## src/rtl/dht11_poll_ctrl_if.sv

```systemverilog
// Reader-side bus between the DHT11 poll controller (master) and the one-wire reader (slave).
interface dht11_poll_ctrl_if;
  // Handshake: the master holds rd_measure high until it samples rd_done=1; the slave then
  // keeps rd_done high with stable data bytes until rd_measure has dropped. rd_reset aborts
  // any transfer in progress and the slave must drop rd_done while it is asserted.
  logic       rd_measure;
  logic       rd_reset;
  logic       rd_done;
  logic [7:0] rd_hum;
  logic [7:0] rd_humd;
  logic [7:0] rd_tem;
  logic [7:0] rd_temd;
  logic [7:0] rd_sum;

  modport master (
    output rd_measure, rd_reset,
    input  rd_done, rd_hum, rd_humd, rd_tem, rd_temd, rd_sum
  );

  modport slave (
    input  rd_measure, rd_reset,
    output rd_done, rd_hum, rd_humd, rd_tem, rd_temd, rd_sum
  );
endinterface

```

## src/rtl/dht11_poll_ctrl.sv

```systemverilog
// DHT11 poll scheduler: periodic/forced measurement, timeout and checksum supervision,
// reader reset with bounded retries, and publication of the last good sample.
module dht11_poll_ctrl #(
  parameter int PERIOD_US    = 2000000,
  parameter int TIMEOUT_US   = 50000,
  parameter int RETRY_GAP_US = 1000000,
  parameter int MAX_RETRY    = 3
) (
  input  logic                clk,
  input  logic                reset,
  input  logic                enable,
  input  logic                force_req,
  dht11_poll_ctrl_if.master   rd,
  output logic [7:0]          hum,
  output logic [7:0]          tem,
  output logic                data_valid,
  output logic                sample_stb,
  output logic                busy,
  output logic                fail,
  output logic [7:0]          err_cnt,
  output logic [2:0]          state_dbg
);

  typedef enum logic [2:0] {
    S_IDLE        = 3'd0,
    S_MEASURE     = 3'd1,
    S_CHECK       = 3'd2,
    S_RELEASE     = 3'd3,
    S_FAIL        = 3'd4,
    S_RETRY_WAIT  = 3'd5,
    S_WAIT_PERIOD = 3'd6
  } state_t;

  // One shared timer serves MEASURE, FAIL and RETRY_WAIT; it is sized for the longest of them.
  localparam int TMAX = (TIMEOUT_US > RETRY_GAP_US) ? TIMEOUT_US : RETRY_GAP_US;
  localparam int TW   = $clog2(TMAX) + 1;
  localparam int PW   = $clog2(PERIOD_US) + 1;

  localparam logic [TW-1:0] TO_LAST   = TW'(TIMEOUT_US - 1);
  localparam logic [TW-1:0] GAP_LAST  = TW'(RETRY_GAP_US - 1);
  localparam logic [PW-1:0] P_LAST    = PW'(PERIOD_US - 1);
  localparam logic [1:0]    RETRY_MAX = 2'(MAX_RETRY);

  state_t        state;
  logic [TW-1:0] timer;
  logic [PW-1:0] ptimer;
  logic [1:0]    retry;
  logic [7:0]    sum_calc;

  assign sum_calc  = rd.rd_hum + rd.rd_humd + rd.rd_tem + rd.rd_temd;
  assign busy      = (state != S_IDLE) && (state != S_WAIT_PERIOD);
  assign state_dbg = state;

  function automatic logic [7:0] sat_inc(input logic [7:0] v);
    return (v == 8'hFF) ? v : v + 8'd1;
  endfunction

  always_ff @(posedge clk) begin
    if (reset) begin
      state         <= S_IDLE;
      timer         <= '0;
      ptimer        <= '0;
      retry         <= '0;
      rd.rd_measure <= 1'b0;
      rd.rd_reset   <= 1'b0;
      hum           <= '0;
      tem           <= '0;
      data_valid    <= 1'b0;
      sample_stb    <= 1'b0;
      fail          <= 1'b0;
      err_cnt       <= '0;
    end else begin
      sample_stb <= 1'b0;
      // Period timer free-runs from the last restart point and parks at its terminal count.
      if (ptimer != P_LAST) ptimer <= ptimer + PW'(1);

      case (state)
        S_IDLE: begin
          if (enable || force_req) begin
            state         <= S_MEASURE;
            rd.rd_measure <= 1'b1;
            timer         <= '0;
            ptimer        <= '0;
          end
        end

        S_MEASURE: begin
          if (rd.rd_done) begin
            state         <= S_CHECK;
            rd.rd_measure <= 1'b0;
          end else if (timer == TO_LAST) begin
            state         <= S_FAIL;
            rd.rd_measure <= 1'b0;
            rd.rd_reset   <= 1'b1;
            timer         <= '0;
            err_cnt       <= sat_inc(err_cnt);
          end else begin
            timer <= timer + TW'(1);
          end
        end

        S_CHECK: begin
          if (rd.rd_sum == sum_calc) begin
            state      <= S_RELEASE;
            hum        <= rd.rd_hum;
            tem        <= rd.rd_tem;
            sample_stb <= 1'b1;
            data_valid <= 1'b1;
            fail       <= 1'b0;
            retry      <= '0;
          end else begin
            state       <= S_FAIL;
            rd.rd_reset <= 1'b1;
            timer       <= '0;
            err_cnt     <= sat_inc(err_cnt);
          end
        end

        S_RELEASE: begin
          if (!rd.rd_done) state <= S_WAIT_PERIOD;
        end

        // rd_reset was raised on entry and stays up for exactly two cycles here.
        S_FAIL: begin
          if (timer == TW'(1)) begin
            state       <= S_RETRY_WAIT;
            rd.rd_reset <= 1'b0;
            timer       <= '0;
          end else begin
            timer <= timer + TW'(1);
          end
        end

        S_RETRY_WAIT: begin
          if (timer == GAP_LAST) begin
            timer <= '0;
            if (retry < RETRY_MAX) begin
              retry         <= retry + 2'd1;
              state         <= S_MEASURE;
              rd.rd_measure <= 1'b1;
              ptimer        <= '0;
            end else begin
              fail   <= 1'b1;
              retry  <= '0;
              state  <= S_WAIT_PERIOD;
              ptimer <= '0;
            end
          end else begin
            timer <= timer + TW'(1);
          end
        end

        S_WAIT_PERIOD: begin
          if (force_req || (enable && ptimer == P_LAST)) begin
            state         <= S_MEASURE;
            rd.rd_measure <= 1'b1;
            timer         <= '0;
            ptimer        <= '0;
          end else if (!enable) begin
            state <= S_IDLE;
          end
        end

        default: state <= S_IDLE;
      endcase
    end
  end

endmodule
```

## src/flat_wrapper.sv

```systemverilog
// flat-port wrapper written by rule: the top's interface ports become plain ports
module dht11_poll_ctrl_flat 
#(
  parameter int PERIOD_US    = 2000000,
  parameter int TIMEOUT_US   = 50000,
  parameter int RETRY_GAP_US = 1000000,
  parameter int MAX_RETRY    = 3
)
  (clk, reset, enable, force_req, hum, tem, data_valid, sample_stb, busy, fail, err_cnt, state_dbg, rd_rd_measure, rd_rd_reset, rd_rd_done, rd_rd_hum, rd_rd_humd, rd_rd_tem, rd_rd_temd, rd_rd_sum);
  dht11_poll_ctrl_if rd_i ();
  input  logic clk;
  input  logic reset;
  input  logic enable;
  input  logic force_req;
  output logic [7:0] hum;
  output logic [7:0] tem;
  output logic data_valid;
  output logic sample_stb;
  output logic busy;
  output logic fail;
  output logic [7:0] err_cnt;
  output logic [2:0] state_dbg;
  output wire logic [$bits(rd_i.rd_measure)-1:0] rd_rd_measure;
  output wire logic [$bits(rd_i.rd_reset)-1:0] rd_rd_reset;
  input wire logic [$bits(rd_i.rd_done)-1:0] rd_rd_done;
  input wire logic [$bits(rd_i.rd_hum)-1:0] rd_rd_hum;
  input wire logic [$bits(rd_i.rd_humd)-1:0] rd_rd_humd;
  input wire logic [$bits(rd_i.rd_tem)-1:0] rd_rd_tem;
  input wire logic [$bits(rd_i.rd_temd)-1:0] rd_rd_temd;
  input wire logic [$bits(rd_i.rd_sum)-1:0] rd_rd_sum;
  assign rd_rd_measure = rd_i.rd_measure;
  assign rd_rd_reset = rd_i.rd_reset;
  assign rd_i.rd_done = rd_rd_done;
  assign rd_i.rd_hum = rd_rd_hum;
  assign rd_i.rd_humd = rd_rd_humd;
  assign rd_i.rd_tem = rd_rd_tem;
  assign rd_i.rd_temd = rd_rd_temd;
  assign rd_i.rd_sum = rd_rd_sum;
  dht11_poll_ctrl #(.PERIOD_US(PERIOD_US), .TIMEOUT_US(TIMEOUT_US), .RETRY_GAP_US(RETRY_GAP_US), .MAX_RETRY(MAX_RETRY)) u_core (.clk(clk), .reset(reset), .enable(enable), .force_req(force_req), .rd(rd_i), .hum(hum), .tem(tem), .data_valid(data_valid), .sample_stb(sample_stb), .busy(busy), .fail(fail), .err_cnt(err_cnt), .state_dbg(state_dbg));
endmodule
```

## config.mk

```make
export PLATFORM = asap7
export DESIGN_NAME = dht11_poll_ctrl_flat
export DESIGN_NICKNAME = d
export VERILOG_FILES = /design/src/rtl/dht11_poll_ctrl_if.sv /design/src/rtl/dht11_poll_ctrl.sv /design/src/flat_wrapper.sv
export SDC_FILE = /design/constraint.sdc
export NUM_CORES = 1
export LEC_CHECK = 0
export ABC_AREA = 1
export BUFFER_PORTS_ARGS = -buffer_cell BUFx2_ASAP7_75t_R
export CORE_MARGIN = 1
export CORE_UTILIZATION = 54
export CORNER = TC
export CTS_CLUSTER_SIZE = 28
export DETAILED_ROUTE_END_ITERATION = 8
export GPL_TIMING_DRIVEN = 1
export PLACE_DENSITY = 0.76
export RECOVER_POWER = 50
export SETUP_SLACK_MARGIN = 50.0
export SYNTH_ARGS = -nofsm -noshare
export SYNTH_HDL_FRONTEND = slang
export SYNTH_SLANG_ARGS = --single-unit
```

## constraint.sdc

```tcl
# times in ps, capacitances in fF
create_clock -name clk -period 640 [get_ports clk]
set_input_delay 128 -clock clk [delete_from_list [all_inputs] [get_ports clk]]
set_output_delay 128 -clock clk [all_outputs]
set_load 1 [all_outputs]
```

* Yosys cells after proc, flatten, opt, wreduce, memory -nomap -nowiden *
Cells that the tools add are included.

word-level totals
  flip-flop bits (word level) = 77
  input port bits = 45

operators by class
  add/subtract/negate cells = 7
  magnitude comparators = 1
  eq/ne operators = 27
  multiplexer cells = 50
  bitwise operators = 1
  reductions and logical operators = 20

operators with widths
  kind                   count
  $mux 21                7
  $pmux 21 s6            1
  $mux 22                4
  $pmux 22 s3            1
  $mux 8                 4
  $mux 3                 10
  $add 8x8->8            3
  $add 22x1->22 const B  1
  $eq 22x21->1 const B   1
  $ne 22x21->1 const B   1
  $add 21x1->21 const B  1
  $eq 21x1->1 const B    1
  $eq 21x16->1 const B   1
  $eq 21x20->1 const B   1
  $pmux 3 s7             1
  $pmux 8 s2             1
  $mux 1                 14
  $ne 2x1->1 const B     7
  $reduce_and 6->1       2
  $reduce_and 5->1       2
  $eq 3x3->1 const B     3
  $add 8x1->8 const B    1
  $eq 8x8->1             1
  $eq 8x8->1 const B     1
  other kinds (24)       36

* Logic depth before layout (Yosys ltp) *
Gate-level depths: netlist of run 1.

  depth after elaboration = 6
  depth in mapped cells = 17

* Worst setup path before layout of run 1 *
OpenSTA, ideal clock, no wires.

  path kind = in2reg
  from = input port rd_rd_temd[1]
  to = register u_core.timer[11]
  arrival = 615.5 ps
  required time = 618.5 ps
  path slack = 3.0 ps
  stages on the path = 15
  path buffers = 1
  cell sequence = FAx1 FAx1 NAND3x1 FAx1 XNOR2x2 INVx1 NOR2x1 NAND2x1 NOR2x1 NAND2x1 NOR3x1 AOI21x1 BUFx6f NAND3x1 AOI21x1

on the way
  word-level cells in the longest chain between the ends = 4

RTL lines
  what                        line                    source
  start, declared             flat_wrapper.sv:29      input wire logic [$bits(rd_i.rd_temd)-1:0] rd_rd_temd;
  $add 8x8->8                 dht11_poll_ctrl.sv:50   assign sum_calc = rd.rd_hum + rd.rd_humd + rd.rd_tem + rd.rd_temd;
  $eq 8x8->1                  dht11_poll_ctrl.sv:103  if (rd.rd_sum == sum_calc) begin
  $ne 2x2->1 (no line)        -
  $reduce_and 5->1 (no line)  -
  end signal, assigned        dht11_poll_ctrl.sv:98   timer <= timer + TW'(1);
  end signal, assigned        dht11_poll_ctrl.sv:130  timer <= timer + TW'(1);
  end signal, assigned        dht11_poll_ctrl.sv:149  timer <= timer + TW'(1);
  end, declared               dht11_poll_ctrl.sv:45   logic [TW-1:0] timer;

Every way passes these cells.
A chain may end at the register's enable or synchronous reset.

* Final worst setup path of run 1 *
  from = input port rd_rd_tem[1]
  to = register u_core.hum[2]

on the way
  word-level cells in the longest chain between the ends = 4

RTL lines
  what                        line                    source
  start, declared             flat_wrapper.sv:28      input wire logic [$bits(rd_i.rd_tem)-1:0] rd_rd_tem;
  $add 8x8->8 (2 in a row)    dht11_poll_ctrl.sv:50
  $eq 8x8->1                  dht11_poll_ctrl.sv:103
  $reduce_and 2->1 (no line)  -
  end signal, assigned        dht11_poll_ctrl.sv:105  hum <= rd.rd_hum;
  end, declared               dht11_poll_ctrl.sv:14   output logic [7:0] hum,

Every way passes these cells.

==> results.py, run 1 <==
metrics = {
    "clock_network": {
        "cts_buffer_depth": 2,
        "cts_root_buf": "BUFx4",
        "clk_pin_slew_worst_paths_ps": 26,
        "hold_buffers": 0,
        "clk_latency_ps": 65,
        "cts_num_sinks": 77,
        "htree_levels": 3,
        "numCtsBuffers": 9,
        "cts_tree": "done",
    },
    "setup_path": {
        "r2r-start": "u_core.ptimer[3]",
        "end_kind": "flip-flop",
        "ff2ff_setup_slack_ps": 190,
        "r2r_cells": 10,
        "rr_endpoint": "u_core.timer[20]",
        "crit_end": "u_core.hum[2]",
        "startpoint_type": "input port",
        "required_ps": 689,
        "worstSetupPathType": "in -> reg",
        "crit_path_max_fanout": 29,
        "arrival_ps": 626,
        "startpoint": "rd_rd_tem[1]",
    },
    "pwr": {
        "powerDensity_nw_per_um2": 6040,
        "power_frac_seq_pct": 28.8,
        "p_sw_mw": 0.251,
        "power.leakage_nw": 81.5,
        "swShare_pct": 43.8,
        "pwr-share-comb_pct": 51.8,
        "irDropWorstVdd_mv": 1.72,
        "power.share.clock_pct": 19.4,
        "p_int_mw": 0.322,
        "design_power_total_mw": 0.573,
    },
    "global_route": {
        "grt_max_degree": 38,
        "grt_pass1_vias": 5647,
        "track_usage_pct": 8.76,
        "grt-ovfl-total": 0,
        "grt_first_pass_wirelength_mm": 2.48,
    },
    "finish": {
        "final_cell_mix": "INVx1, BUFx2, DFFHQNx1",
        "area_growth_pct": 9.90,
        "drive_gt1_share_pct": 26.5,
        "post-route-cell-area_um2": 94.8,
        "diodes": 0,
        "nets": 830,
        "final_common_cell": "INVx1",
    },
    "route": {
        "vias": 5684,
        "firstDrtPassIters": 4,
        "antenna_left": 0,
        "wl_mm": 1.47,
        "wl_per_cell_um": 1.69,
        "post_drt_via_cell_ratio": 6.55,
        "post-route-drc-count": 0,
        "first_iter_violations": 89,
    },
    "floorplanning": {
        "die_h_um": 14.6,
        "coreArea_um2": 156,
        "die_w_um": 14.6,
        "num_io_pins": 78,
        "initial_core_util_pct": 55.2,
        "row_count": 46,
        "die_area_um2": 214,
    },
    "yosys": {
        "syn_area_per_cell_um2": 0.125,
        "yosysWarnings": 1,
        "syn-cell-area_um2": 86.3,
        "synth-seq-cells": 77,
        "synth_cell_types": 41,
        "async_reset_ff_share_pct": 0,
        "ys_seq_area_share_pct": 26.0,
        "synth_nets": 751,
        "ys.flop_type": "DFFHQNx1",
        "netlist_instances": 692,
    },
    "timing": {
        "grt_setup_unrepaired": "no",
        "fin_crit_ps": 577,
        "setup-violations-final": 0,
        "period_share_pct": 90.2,
        "worst_slew_pin_slew_ps": 258,
        "slew_headroom_pct": 19.3,
        "fmax_mhz": 1730,
        "slew_violations": 0,
        "hold_viol": 0,
        "fin_skew_ps": 4.31,
        "setup_tns_ps": 0,
    },
    "placement": {
        "gp_congestion": 0.550,
        "io_buffer_count": 77,
        "hpwl_mm": 1.16,
        "dpl_cell_area_um2": 92.8,
    },
    "outcome": {
        "status": "complete, no violations",
    },
    "hold_path": {
        "hp-class": "reg -> reg",
    },
    "run": {
        "drv_cap": 0,
    },
}
## logic make-up after synthesis
group | after synthesis | synth area share [%]
AND/OR/NAND/NOR | 240 | 29.2
AO/OA/AOI/OAI | 167 | 22.1
buffers and inverters | 145 | 10.1
flip-flops | 77 | 26.0
XOR/XNOR | 49 | 9.23
adder cells (fa/ha/maj) | 14 | 3.31
## state kept, by name, indices dropped and copies added, names as in the netlist
name,cells
u_core.retry,2
u_core.fail,1
u_core.state_dbg,3
u_core.sample_stb,1
u_core.tem,8
u_core.err_cnt,8
u_core.rd.rd_reset,1
u_core.timer,21
u_core.rd.rd_measure,1
u_core.hum,8
u_core.data_valid,1
u_core.ptimer,22
## final cells by class
cell class                      count  area [µm²]
Clock buffer                       13        1.84
Clock inverter                      3       0.262
Fill cell                         804        61.4
Inverter                          119        5.47
Multi-Input combinational cell    470        54.8
Sequential cell                    77        22.5
Tap cell                           92        2.68
Timing Repair Buffer               94        7.33
## metal layers
metal  vias to the layer above  routed length (µm)  GRT usage, %
M4                          48                 125          2.79
M2                        3071                 568          19.7
M7                           -                   0             0
M1                        2328                   -             -
M3                         237                 718          17.4
M6                           0                   0             0
M5                           0                  52          2.75
## worst max-delay path: stages
cell and delay, ps:
BUFx2 19, FAx1 63, FAx1 59, BUFx3 27
NAND3x1 24, FAx1 62, XNOR2x2 45, NAND3x1 20
NOR2x1 18, NAND2x2 15, NOR2x2 17, NAND3x2 22
NOR2x2 19, INVx5 29, OAI21x1 21, AOI21x1 20
## synthesized netlist by cell type (2+ instances only)
cell type | count | area share [%]
AO21x1 | 19 | 1.9
NOR2x2 | 5 | 0.84
INVx2 | 8 | 0.54
BUFx2 | 7 | 0.59
NOR2x1 | 64 | 6.5
AOI21x1 | 68 | 9.2
AND5x1 | 2 | 0.27
BUFx3 | 3 | 0.30
BUFx12f | 2 | 0.61
NAND2x1 | 51 | 5.2
FAx1 | 14 | 3.3
OAI21x1 | 71 | 9.6
INVx3 | 2 | 0.17
XNOR2x2 | 10 | 1.9
DFFHQNx1 | 77 | 26
OR4x1 | 3 | 0.35
XOR2x1 | 6 | 1.2
AOI22x1 | 2 | 0.34
NAND3x1 | 33 | 6.1
INVx1 | 107 | 5.4
BUFx6f | 11 | 1.9
OA21x2 | 4 | 0.47
OR2x2 | 6 | 0.61
AND4x1 | 11 | 1.3
XOR2x2 | 32 | 5.9
OR3x1 | 2 | 0.20
INVx4 | 2 | 0.20
NAND3x2 | 3 | 1.0
AND2x2 | 22 | 2.2
AND3x1 | 30 | 3.0
NOR3x1 | 3 | 0.56
NAND2x2 | 3 | 0.51
## worst min path at each step
| stage | from | endpoint | slack [ps] | cells past startpoint |
|---|---|---|---|---|
| floorplan | u_core.hum[2] | u_core.hum[2] | 51 | 1 |
| global placement | u_core.err_cnt[7] | u_core.err_cnt[7] | 53 | 1 |
| detailed placement | u_core.tem[3] | u_core.tem[3] | 53 | 1 |
| CTS | u_core.tem[5] | u_core.tem[5] | 53 | 1 |
| global route | u_core.tem[5] | u_core.tem[5] | 55 | 1 |
| finish | u_core.tem[5] | u_core.tem[5] | 53 | 1 |
## power by group through the flow
| stage | Sequential [mW] | Clock (mW) | Combinational (mW) |
|---|---|---|---|
| after floorplan | 0.171 | 0 | 0.270 |
| after global placement | 0.171 | 0 | 0.294 |
| after detailed placement | 0.172 | 0 | 0.297 |
| after CTS | 0.165 | 0.112 | 0.298 |
| after global routing | 0.166 | 0.117 | 0.311 |
| final | 0.165 | 0.111 | 0.297 |
## per-stage QoR
step                setup slack (ps)  utilization, %  hold slack [ps]  instances
floorplan                       3.59               -             51.4        692
global placement               -14.5            59.4             53.0        849
detailed placement             -24.4            59.4             53.3        849
CTS                             56.2            60.8             53.1        866
global route                    50.6            60.7             54.8        868
finish                          63.0            60.7             52.6        868
## timing repair
item                                    CTS  global route
setup buffers                             1             2
gates cloned                              0             0
pin swaps                                 1             2
resized for setup                         0             1
endpoints found under the setup margin    5            19
Power figures use the tool's default switching activity.
==> run 2, diff against run 1 <==
--- a/config.mk
+++ b/config.mk
@@ -7,7 +7,7 @@
 export LEC_CHECK = 0
 export ABC_AREA = 1
 export BUFFER_PORTS_ARGS = -buffer_cell BUFx2_ASAP7_75t_R
-export CORE_MARGIN = 1
+export CORE_MARGIN = 1.2
 export CORE_UTILIZATION = 54
 export CORNER = TC
 export CTS_CLUSTER_SIZE = 28
==> run 2 against run 1 <==
Net effect: worst setup slack got worse by 3.4 ps; largest power group unchanged; combinational power hardly changed; critical path depth is 1 higher; global-route usage down 0.36 points; clock power rose by 14%; non-clock buffer count up 2; wire length rose by 2.7%; maximum frequency fell by 0.59%; critical endpoint unchanged.
==> results.py, run 2 (synthesized netlist as in run 1, its figures left out) <==
metrics = {
    "outcome": {
        "status": "complete, no violations",
    },
    "floorplanning": {
        "die_h_um": 15.0,
        "row_count": 46,
        "initial_core_util_pct": 55.2,
        "die_area_um2": 226,
        "coreArea_um2": 156,
        "die_w_um": 15.0,
        "num_io_pins": 78,
    },
    "clock_network": {
        "cts_buffer_depth": 2,
        "numCtsBuffers": 9,
        "cts_root_buf": "BUFx4",
        "htree_levels": 3,
        "cts_num_sinks": 77,
        "cts_tree": "done",
        "clk_latency_ps": 66,
        "clk_pin_slew_worst_paths_ps": 27,
    },
    "setup_path": {
        "arrival_ps": 631,
        "crit_path_max_fanout": 27,
        "end_kind": "flip-flop",
        "required_ps": 690,
        "startpoint_type": "input port",
        "worstSetupPathType": "in -> reg",
    },
    "finish": {
        "n_fill_cell": 811,
        "diodes": 0,
        "nets": 832,
        "reg_top3": "u_core.ptimer (22), u_core.timer (21)",
        "largest_reg_flops": 22,
        "drive_gt1_share_pct": 26.7,
        "regMostFlops": "u_core.ptimer",
        "area_growth_pct": 10.5,
        "final_common_cell": "INVx1",
        "final_cell_mix": "INVx1, BUFx2, DFFHQNx1",
        "post-route-cell-area_um2": 95.4,
        "fin_util_pct": 61.0,
    },
    "timing": {
        "period_share_pct": 90.7,
        "slew_violations": 0,
        "grt_setup_unrepaired": "yes",
        "fin_skew_ps": 4.35,
        "fmax_mhz": 1720,
        "hold_viol": 0,
        "setup_tns_ps": 0,
        "slew_headroom_pct": 15.6,
        "worst_slew_pin_slew_ps": 270,
        "fin_crit_ps": 580,
        "setup-violations-final": 0,
        "fin_hold_ws_ps": 52.5,
    },
    "global_route": {
        "grt-ovfl-total": 0,
        "grt_max_degree": 38,
        "track_usage_pct": 8.40,
        "grt_pass1_vias": 5653,
        "grt_first_pass_wirelength_mm": 2.54,
    },
    "placement": {
        "hpwl_mm": 1.17,
        "gp_congestion": 0.552,
        "dpl_cell_area_um2": 92.8,
        "io_buffer_count": 77,
    },
    "pwr": {
        "p_sw_mw": 0.252,
        "pwr-share-comb_pct": 50.6,
        "power.share.clock_pct": 21.4,
        "design_power_total_mw": 0.591,
        "powerDensity_nw_per_um2": 6200,
        "power.leakage_nw": 82.5,
        "p_int_mw": 0.338,
        "power_frac_seq_pct": 28.0,
        "irDropWorstVdd_mv": 1.87,
        "swShare_pct": 42.7,
    },
    "run": {
        "drv_cap": 0,
    },
    "route": {
        "wl_mm": 1.50,
        "vias": 5776,
        "firstDrtPassIters": 4,
        "first_iter_violations": 86,
        "post_drt_via_cell_ratio": 6.64,
        "antenna_left": 0,
        "wl_per_cell_um": 1.73,
        "post-route-drc-count": 0,
    },
    "hold_path": {
        "hp-class": "reg -> reg",
    },
}
## run 2: layout make-up
| class | instances | area (µm²) | area share, % |
|---|---|---|---|
| multi-input cells | 470 | 54.8 | 57.5 |
| flip-flops and latches | 77 | 22.5 | 23.5 |
| repair buffers | 96 | 7.51 | 7.87 |
| inverters | 119 | 5.48 | 5.75 |
| well taps | 92 | 2.68 | 2.81 |
| clock buffers | 14 | 2.27 | 2.38 |
| clock inverters | 2 | 0.175 | 0.183 |
## run 2: path summary, 6_finish.rpt
| path | from | end | slack [ps] | cells after the start |
|---|---|---|---|---|
| worst min register to register | u_core.tem[7] | u_core.tem[7] | 53 | 1 |
| worst max register to register | u_core.ptimer[3] | u_core.timer[20] | 176 | 10 |
| worst max-delay path | rd_rd_tem[1] | u_core.hum[2] | 60 | 17 |
| worst min-delay path | u_core.tem[7] | u_core.tem[7] | 53 | 1 |
## run 2: per-layer routing
layer	vias up	GRT usage [%]	wire, µm	part of all wire [%]
M7	-	0	0	0
M6	0	0	0	0
M5	0	2.80	51	3.4
M4	49	2.91	124	8.2
M3	239	16.5	739	49
M2	3154	18.8	589	39
M1	2334	-	-	-
## run 2: power by group through the flow
stage	registers [mW]	logic (mW)	clock network, mW
6_report	0.165	0.299	0.127
5_1_grt	0.166	0.313	0.132
4_1_cts	0.165	0.298	0.128
3_5_place_dp	0.172	0.297	0
3_3_place_gp	0.171	0.294	0
2_1_floorplan	0.171	0.270	0
## run 2: metrics by stage
stage               setup WS [ps]  cells
floorplan                    3.59    692
global placement            -10.8    850
detailed placement          -24.0    850
CTS                          53.2    867
global route                 43.6    870
finish                       59.5    870
## run 2: what timing repair did
action	in CTS	in global routing
setup buffers	1	3
pin swaps	1	4
hold endpoints to repair	0	0
setup endpoints to repair	4	30
hold buffers	0	0
resized for setup	0	3
## run 2: worst max-delay path, cell delays in order
cell and delay [ps]:
BUFx2 19, FAx1 68, FAx1 62, BUFx3 27, NAND3x1 26, FAx1 39, INVx1 21, OAI21x1 14
NAND2x1 19, AOI21x1 20, OAI21x1 21, XNOR2x2 43, NAND3x2 23, NOR2x2 21, INVx6 26, OAI21x1 19
AOI21x1 19
